$ cat config.mk
export PLATFORM = asap7
export DESIGN_NAME = sid_spi_host
export DESIGN_NICKNAME = d
export VERILOG_FILES = /design/src/rtl/sid_spi_host.sv
export SDC_FILE = /design/constraint.sdc
export NUM_CORES = 1
export LEC_CHECK = 0
export BUFFER_PORTS_ARGS = -buffer_cell BUFx2_ASAP7_75t_R
export CAP_MARGIN = 20
export CORE_AREA = 1.5 1.5 13 13.2
export CORNER = TC
export CTS_CLUSTER_SIZE = 12
export DETAILED_ROUTE_END_ITERATION = 8
export DIE_AREA = 0 0 14.5 14.7
export PLACE_DENSITY_LB_ADDON = 0.3
export SLEW_MARGIN = 20
export SYNTH_ARGS = -nofsm -noshare
export SYNTH_HDL_FRONTEND = slang
export SYNTH_SLANG_ARGS = --single-unit
export TNS_END_PERCENT = 5
$ cat constraint.sdc
# times in ps, capacitances in fF
create_clock -name clk_i -period 620 [get_ports clk_i]
set_input_delay 0 -clock clk_i [delete_from_list [all_inputs] [get_ports clk_i]]
set_output_delay 0 -clock clk_i [all_outputs]
set_load 5 [all_outputs]
$ cat src/rtl/sid_spi_host.sv
// sid_spi_host: SPI mode-0 initiator that turns one valid/ready request into a
// 16-bit register write/read frame and returns the captured read byte.
module sid_spi_host #(
   parameter int CLK_DIV = 4
) (
   input  logic       clk_i,
   input  logic       rst_ni,
   input  logic       req_valid_i,
   output logic       req_ready_o,
   input  logic       req_we_i,
   input  logic [6:0] req_addr_i,
   input  logic [7:0] req_wdata_i,
   output logic       rsp_valid_o,
   output logic [7:0] rsp_rdata_o,
   output logic       busy_o,
   output logic       sclk_o,
   output logic       cs_o,
   output logic       mosi_o,
   input  logic       miso_i
);
   localparam int CW = $clog2(CLK_DIV);
   typedef enum logic [2:0] {IDLE, SETUP, SHIFT, HOLD, GAP} state_t;
   state_t        state;
   logic [CW-1:0] cnt;
   logic [3:0]    bit_cnt;
   logic [15:0]   sh;
   logic [7:0]    cap;
   logic [1:0]    miso_sync;
   logic          we_q;
   logic          high;
   logic          last;
   assign last = cnt == CW'(CLK_DIV - 1);
   always_ff @(posedge clk_i or negedge rst_ni) begin
      if (!rst_ni) begin
         state       <= IDLE;
         cnt         <= '0;
         bit_cnt     <= '0;
         sh          <= '0;
         cap         <= '0;
         miso_sync   <= '0;
         we_q        <= 1'b0;
         high        <= 1'b0;
         req_ready_o <= 1'b1;
         busy_o      <= 1'b0;
         rsp_valid_o <= 1'b0;
         rsp_rdata_o <= '0;
         sclk_o      <= 1'b0;
         cs_o        <= 1'b1;
         mosi_o      <= 1'b0;
      end else begin
         miso_sync   <= {miso_sync[0], miso_i};
         rsp_valid_o <= 1'b0;
         cnt         <= (state == IDLE || last) ? '0 : cnt + 1'b1;
         case (state)
            IDLE: if (req_valid_i && req_ready_o) begin
               sh          <= {req_we_i, req_addr_i, req_we_i ? req_wdata_i : 8'h00};
               we_q        <= req_we_i;
               mosi_o      <= req_we_i;
               cs_o        <= 1'b0;
               req_ready_o <= 1'b0;
               busy_o      <= 1'b1;
               state       <= SETUP;
            end
            SETUP: if (last) begin
               state   <= SHIFT;
               bit_cnt <= 4'd15;
               high    <= 1'b0;
            end
            SHIFT: if (last) begin
               if (!high) begin
                  high   <= 1'b1;
                  sclk_o <= 1'b1;
               end else begin
                  // sample the synchronized miso at the end of the high phase
                  high   <= 1'b0;
                  sclk_o <= 1'b0;
                  cap    <= {cap[6:0], miso_sync[1]};
                  if (bit_cnt == 4'd0) state <= HOLD;
                  else begin
                     bit_cnt <= bit_cnt - 1'b1;
                     sh      <= {sh[14:0], 1'b0};
                     mosi_o  <= sh[14];
                  end
               end
            end
            HOLD: if (last) begin
               state       <= GAP;
               cs_o        <= 1'b1;
               rsp_valid_o <= 1'b1;
               if (!we_q) rsp_rdata_o <= cap;
            end
            GAP: if (last) begin
               state       <= IDLE;
               req_ready_o <= 1'b1;
               busy_o      <= 1'b0;
            end
            default: state <= IDLE;
         endcase
      end
   end
endmodule
==> results of run 1 <==
-- layout make-up --
| type | count | area [µm²] | share of cell area |
|---|---|---|---|
| sequential | 50 | 19.0 | 0.400 |
| multi-input combinational | 158 | 16.7 | 0.353 |
| clock inverter | 1 | 0.0729 | 0.00154 |
| tie | 50 | 2.19 | 0.0462 |
| timing repair buffer | 61 | 4.48 | 0.0945 |
| inverter | 37 | 1.62 | 0.0342 |
| clock buffer | 7 | 0.919 | 0.0194 |
| tap | 84 | 2.45 | 0.0517 |
-- placed cells by master (no fill, tap or decap), drive strengths merged, types with 11 or more instances in the layout --
cell       instances
AND2              14
AO21              16
AO221             15
AOI21             11
BUF               68
DFFASRHQN         50
INV               38
NAND2             11
OA21              28
OR3               20
TIEHI             50
-- per-stage QoR --
stage,utilization,total power [W]
detailed placement,0.343,0.000142
global route,0.365,0.000212
global placement,0.343,0.000142
CTS,0.365,0.000205
floorplan,-,0.000132
finish,0.365,0.000204
-- path summary, 6_finish.rpt --
check / startpoint / end / slack, ps / cells past startpoint
setup / recovery: state[0] / sh[5] / 226 / 4
hold / removal: rst_ni / miso_sync[0] / 2 / 4
setup reg to reg: state[0] / sh[5] / 226 / 4
hold reg to reg: miso_sync[0] / miso_sync[1] / 46 / 1
max in group asynchronous: rst_ni / cs_o / 533 / 4
min in group clk_i: miso_i / miso_sync[0] / 8 / 5
-- worst reg2reg max path, delay by kind of cell, from the launching register on --
| kind | cells | stage delay [ps] |
|---|---|---|
| compound gates | 2 | 116 |
| flops | 1 | 114 |
| simple gates | 2 | 148 |
-- power breakdown --
group	internal, W	switching (W)
Combinational	0.0000243	0.0000269
Sequential	0.0000856	0.00000710
Clock	0.0000288	0.0000308
-- cells in the mapped netlist, drive strengths merged --
master     number  share of area
DFFASRHQN      50           0.49
INV            37          0.042
OA21           28          0.074
OR3            20          0.045
BUF            17          0.039
AO21           16          0.036
AO221          15          0.056
AND2           14          0.032
AOI21          11          0.033
NAND2          11          0.028
AND3            7          0.016
AO32            7          0.021
OA211           5          0.015
OAI21           5          0.015
AND4            4          0.011
NOR2            4         0.0090
OAI22           4          0.015
AND5            2          0.011
OR2             2         0.0045
OR4             2         0.0060
TIEHI           1         0.0011
XOR2            1         0.0041
-- cells by family after synthesis --
kind of cell,synth area share
AO/OA/AOI/OAI,0.265
XOR/XNOR,0.00413
buffers and inverters,0.0811
flip-flops,0.488
other,0.00113
AND/OR/NAND/NOR,0.161
-- registers in the layout, summed over array words and instances, names as in the netlist, 2 cells and up --
name,cells
state,3
sh,15
bit_cnt,4
cap,8
miso_sync,2
cnt,2
rsp_rdata_o,8
-- per-layer routing --
metal / global-route usage / vias to the layer above / part of all wire
M1: - / 1072 / -
M2: 0.111 / 1570 / 0.41
M3: 0.0801 / 177 / 0.45
M4: 0.0104 / 29 / 0.081
M5: 0.0187 / 0 / 0.053
M6: 0 / 0 / 0
M7: 0 / - / 0
==> flow_summary.ini, run 1 <==
[status]
outcome = completed

[cts]
cts_root_buf = BUFx4
clkLatencyLatePin_ps = 58
cts_hold_buf = 26
clock_sinks = 50
postCtsSetupRepairBufs = 0
clk_pin_slew_worst_paths_ps = 28
cts_buffers = 5
cts_resized = 0
cts_tree = done
cts.path.max_buffers = 2
h-tree-depth = 2

[timing]
slew_headroom = 0.369
finalMaxSlewViolations = 0
layout_setup_ws_ps = 226
rsz0062_at_grt = no
finalHoldViolCount = 0
finalCriticalPeriod_ps = 394
tightest_slew_ps = 202
fin_crit_sh = 0.636
tns_ps = 0
fin_skew_ps = 3.74
setup_viol = 0
fmax_mhz = 2540
timing.hold.ws_ps = 2.39

[setup_path]
path_class = flop to flop
crit_family = simple AND/OR/NAND/NOR gates
worstPathRequired_ps = 662
slowest_delay_ps = 114
cp_cell_sequence = NAND2x2, OR4x2, AOI21x1, OA21x2
critPathLaunchType = flop
worstPathArrival_ps = 436
cpMaxStageDelayCell = DFFASRHQNx1
endpoint_kind = flop
worst-path-buf-inv = 0
cp_max_fo = 25

[placed_design]
place_area_um2 = 44.5
port_buffers = 33
dp_hpwl_um = 553
pre_cts_ws_ps = 233
placed_cells = 414
gp_congestion = 0.540

[grt]
grt_max_degree = 51
grt.total_usage = 0.0448
grt_pass1_vias = 2501
grt-ovfl-total = 0
grt_pass1_wl_um = 1240

[detailed_routing]
m2_length_um = 319
initialDrtViolationCount = 70
vias = 2848
m3RoutedLength_um = 350
drt-total-wl_um = 774
ant_nets = 0
avgViaCountPerCell = 6.36
dr_wl_m4_um = 63
drc = 0
detail_route.wl_per_cell_um = 1.73
firstDrtPassIters = 3

[floorplanning]
rows = 42
die_w_um = 14.5
fp.coreArea_um2 = 130
start_util = 0.299
die-area_um2 = 213
die_y_um = 14.7
io_pins = 34

[logic_synthesis]
synthCells = 263
ys_warn_count = 1
ys_types = 28
synth.avg_cell_area_um2 = 0.148
ys_ff_latch = 50
syn-cell-area_um2 = 38.9
synth-seq-area-share = 0.488

[power]
power_density_nw_per_um2 = 4300
irDropWorstVdd_mv = 1.37
p_leak_nw = 34.6

[finish]
antennaDiodeCount = 0
instances_no_fill = 448
synthToLayoutAreaGrowth_pct = 22.0
stdcell_area_um2 = 47.4
drive_gt1_frac = 0.343
fill_cells = 638
final_nets = 383

[job]
cap_violations = 0

[worst_hold_path]
hp-class = input pin to asynchronous set/reset pin
(Power assumes the default switching activity.)
==> inputs of run 2 (changes only) <==
==> constraint.sdc (replaced) <==
# times in ps, capacitances in fF
create_clock -name clk_i -period 400 [get_ports clk_i]
set_input_delay 0 -clock clk_i [delete_from_list [all_inputs] [get_ports clk_i]]
set_output_delay 0 -clock clk_i [all_outputs]
set_load 5 [all_outputs]
==> flow_summary.ini, run 2 (same netlist as run 1, synthesis figures left out) <==
[setup_path]
worstPathRequired_ps = 442
path_class = flop to flop
cp_cell_sequence = INVx1, OR4x2, AOI21x1, OA21x2
timing.reg2reg.setup_slack_ps = 53
worst-path-buf-inv = 1
reg2reg_to = mosi_o
critPathLaunchType = flop
cp_max_fo = 17
slowest_delay_ps = 98
crit_family = compound AO/OA/AOI/OAI gates
reg2reg_from = state[2]
reg2regPathDepth = 4
worstPathArrival_ps = 389
cpMaxStageDelayCell = DFFASRHQNx1
endpoint_kind = flop

[cts]
cts_tree = done
clock_sinks = 50
postCtsSetupRepairBufs = 0
clkLatencyLatePin_ps = 60
clk_pin_slew_worst_paths_ps = 32
cts_resized = 0
cts.path.max_buffers = 2
cts_buffers = 5
h-tree-depth = 2
cts_hold_buf = 28
cts_root_buf = BUFx4

[floorplanning]
die_y_um = 14.7
rows = 42
io_pins = 34
die-area_um2 = 213
die_w_um = 14.5
start_util = 0.299
fp.coreArea_um2 = 130

[timing]
fin_skew_ps = 5.31
finalCriticalPeriod_ps = 347
tns_ps = 0
setup_viol = 0
layout_setup_ws_ps = 53.0
finalMaxSlewViolations = 0
fmax_mhz = 2880
finalHoldViolCount = 0
slew_headroom = 0.614
fin_crit_sh = 0.868
rsz0062_at_grt = no
tightest_slew_ps = 124

[detailed_routing]
avgViaCountPerCell = 6.32
detail_route.wl_per_cell_um = 1.71
drc = 0
ant_nets = 0
initialDrtViolationCount = 85
firstDrtPassIters = 5
vias = 2875
drt-total-wl_um = 776

[finish]
synthToLayoutAreaGrowth_pct = 23.0
final_nets = 390
fill_cells = 666
stdcell_area_um2 = 47.8
antennaDiodeCount = 0
top_register = sh
mostFrequentLayoutCells = BUFx2, DFFASRHQNx1, TIEHIx1
final_common_cell = BUFx2
reg_top3 = sh x15, cap x8, rsp_rdata_o x8
drive_gt1_frac = 0.356
largest_reg_flops = 15
finish.utilization = 0.368

[grt]
grt.total_usage = 0.0446
grt_pass1_vias = 2679
grt-ovfl-total = 0
grt_max_degree = 27
grt_pass1_wl_um = 1260

[placed_design]
dp_hpwl_um = 537
pre_cts_ws_ps = 64.7
port_buffers = 33
gp_congestion = 0.568
place_area_um2 = 44.9

[power]
pwr-share-clk = 0.264
p_leak_nw = 35.4
irDropWorstVdd_mv = 1.65
swShare = 0.343
pwr-share-comb = 0.265
p_switching_w = 0.000104
internal-power_w = 0.000199
p_seq_frac = 0.470
power_density_nw_per_um2 = 6320
power_w = 0.000302

[status]
outcome = completed

[job]
cap_violations = 0

[worst_hold_path]
hp-class = input pin to asynchronous set/reset pin
==> run 2: changes by cell type in the layout (fill, tap and decap cells not counted) <==
cell / change
INVx5: +1
INVx4: +1
BUFx10: -2
BUFx3: +5
BUFx2: +2
INVx6: +1
INVx3: -1
==> run 2: tightest hold or removal path: stages <==
cell,delay (ps)
BUFx2,13
BUFx2,16
BUFx2,16
BUFx2,17
BUFx3,40
==> run 2: how the worst max path moves through the flow <==
stage	to	depth (start not counted)	from	slack [ps]
global placement	sh[11]	4	state[2]	71
floorplan	mosi_o	5	state[0]	132
detailed placement	mosi_o	4	state[2]	65
finish	mosi_o	4	state[2]	53
CTS	mosi_o	4	state[2]	59
global route	sh[13]	4	state[2]	41
==> run 2: layout make-up <==
cell class                 instances  area (µm²)  area share
sequential                        50        19.0       0.397
multi-input combinational        158        16.7       0.350
clock buffer                       5       0.510      0.0107
clock inverter                     3       0.306     0.00641
tie                               50        2.19      0.0458
tap                               84        2.45      0.0513
timing repair buffer              68        5.06       0.106
inverter                          37        1.62      0.0339
==> run 2: per-stage QoR <==
step                      hold WS [ps]  cells
after global placement            5.54    419
after CTS                         1.77    455
after detailed placement          5.57    419
final                             4.77    455
after floorplan                  -26.7    312
after global routing              2.34    455
==> run 2: layer usage <==
layer	up-vias	track usage	wire length (µm)
M3	161	0.0880	380
M2	1596	0.102	302
M5	0	0.0201	44
M7	-	0	0
M6	0	0	0
M4	32	0.00760	48
M1	1086	-	-
==> run 2: power groups by stage <==
stage | clock network [W] | registers [W] | logic [W]
2_1_floorplan | 0 | 0.000144 | 0.0000608
3_3_place_gp | 0 | 0.000145 | 0.0000738
3_5_place_dp | 0 | 0.000146 | 0.0000740
4_1_cts | 0.0000826 | 0.000142 | 0.0000800
5_1_grt | 0.0000871 | 0.000143 | 0.0000850
6_report | 0.0000799 | 0.000142 | 0.0000801
==> inputs of run 3 (changes only) <==
--- a/config.mk
+++ b/config.mk
@@ -13,6 +13,7 @@
 export DETAILED_ROUTE_END_ITERATION = 8
 export DIE_AREA = 0 0 14.5 14.7
 export PLACE_DENSITY_LB_ADDON = 0.3
+export RECOVER_POWER = 100
 export SLEW_MARGIN = 20
 export SYNTH_ARGS = -nofsm -noshare
 export SYNTH_HDL_FRONTEND = slang
==> flow_summary.ini, run 3 (same netlist as run 1, synthesis figures left out) <==
[cts]
cts_tree = done
cts_buffers = 5
cts.path.max_buffers = 2
h-tree-depth = 2
clkLatencyLatePin_ps = 60
clk_pin_slew_worst_paths_ps = 31
cts_root_buf = BUFx4
clock_sinks = 50

[worst_hold_path]
hp-class = input pin to flop

[detailed_routing]
drc = 0
vias = 2869
detail_route.wl_per_cell_um = 1.70
ant_nets = 0
drt-total-wl_um = 775
avgViaCountPerCell = 6.31
initialDrtViolationCount = 54
firstDrtPassIters = 4

[timing]
fin_skew_ps = 5.19
tightest_slew_ps = 147
finalMaxSlewViolations = 0
finalCriticalPeriod_ps = 364
fin_crit_sh = 0.910
setup_viol = 0
tns_ps = 0
fmax_mhz = 2750
rsz0062_at_grt = no
finalHoldViolCount = 0
timing.hold.ws_ps = 4.89
slew_headroom = 0.542

[setup_path]
critPathLaunchType = flop
worstPathRequired_ps = 442
cp_max_fo = 16
path_class = flop to flop
timing.reg2reg.setup_slack_ps = 36
endpoint_kind = flop
worstPathArrival_ps = 406

[grt]
grt_max_degree = 27
grt.total_usage = 0.0446
grt-ovfl-total = 0
grt_pass1_vias = 2679
grt_pass1_wl_um = 1260

[placed_design]
dp_hpwl_um = 537
placed_cells = 419
place_area_um2 = 44.9
port_buffers = 33
gp_congestion = 0.568

[finish]
largest_reg_flops = 15
drive_gt1_frac = 0.350
stdcell_area_um2 = 47.5
antennaDiodeCount = 0
reg_top3 = sh x15, cap x8, rsp_rdata_o x8
synthToLayoutAreaGrowth_pct = 22.3
instances_no_fill = 455
mostFrequentLayoutCells = BUFx2, DFFASRHQNx1, TIEHIx1
top_register = sh
final_nets = 390
final_common_cell = BUFx2

[power]
irDropWorstVdd_mv = 1.65
p_leak_nw = 35.0
power_density_nw_per_um2 = 6350

[floorplanning]
io_pins = 34
die_y_um = 14.7
rows = 42
fp.coreArea_um2 = 130
die_w_um = 14.5
start_util = 0.299
die-area_um2 = 213

[job]
cap_violations = 0

[status]
outcome = completed
==> run 3: changes by cell type in the layout (fill, tap and decap cells not counted) <==
cell | before | now
BUFx3 | 7 | 1
AND5x2 | 1 | 0
AND5x1 | 1 | 2
AND3x2 | 1 | 0
AND3x1 | 6 | 7
BUFx2 | 61 | 67
==> run 3: area by class of cell <==
| type | instances | area [µm²] |
|---|---|---|
| clock inverters | 3 | 0.306 |
| flip-flops and latches | 50 | 19.0 |
| repair buffers | 68 | 4.97 |
| fillers | 667 | 82.3 |
| multi-input cells | 158 | 16.5 |
| clock buffers | 5 | 0.510 |
| tie cells | 50 | 2.19 |
| inverters | 37 | 1.62 |
| well taps | 84 | 2.45 |
==> run 3: per-stage QoR <==
step / util / total power, W / setup WS, ps
4_1_cts: 0.368 / 0.000305 / 58.8
3_3_place_gp: 0.346 / 0.000219 / 70.7
3_5_place_dp: 0.346 / 0.000219 / 64.7
5_1_grt: 0.366 / 0.000315 / 25.4
6_report: 0.366 / 0.000302 / 36.0
2_1_floorplan: - / 0.000205 / 132
==> run 3: per-layer routing <==
metal,vias to the layer above,track usage,wire length (µm)
M6,0,0,0
M4,32,0.00760,45
M1,1086,-,-
M3,148,0.0880,376
M7,-,0,0
M2,1603,0.102,309
M5,0,0.0201,44
==> run 3: critical path, cell delays in order, from the launching register on <==
cell         delay, ps
DFFASRHQNx1         96
AND2x2              58
AND3x1              61
AOI21x1             84
OA21x2              41
==> run 3: worst paths after layout <==
path	from	to	cells after the start
max	state[2]	mosi_o	4
min	miso_i	miso_sync[0]	5
max reg2reg	state[2]	mosi_o	4
min reg2reg	miso_sync[0]	miso_sync[1]	1
max in group asynchronous	rst_ni	cs_o	5
min in group asynchronous	rst_ni	bit_cnt[0]	5
==> run 3: repair_timing <==
item                                   CTS  global route
hold buffers                            28             0
setup buffers                            0             0
resized for setup                        0             0
endpoints found under the hold margin   46             0
==> run 3: power by group <==
group	total, W	switching [W]	internal (W)
clock network	0.0000802	0.0000527	0.0000275
registers	0.000142	0.00000938	0.000133
logic	0.0000798	0.0000415	0.0000382
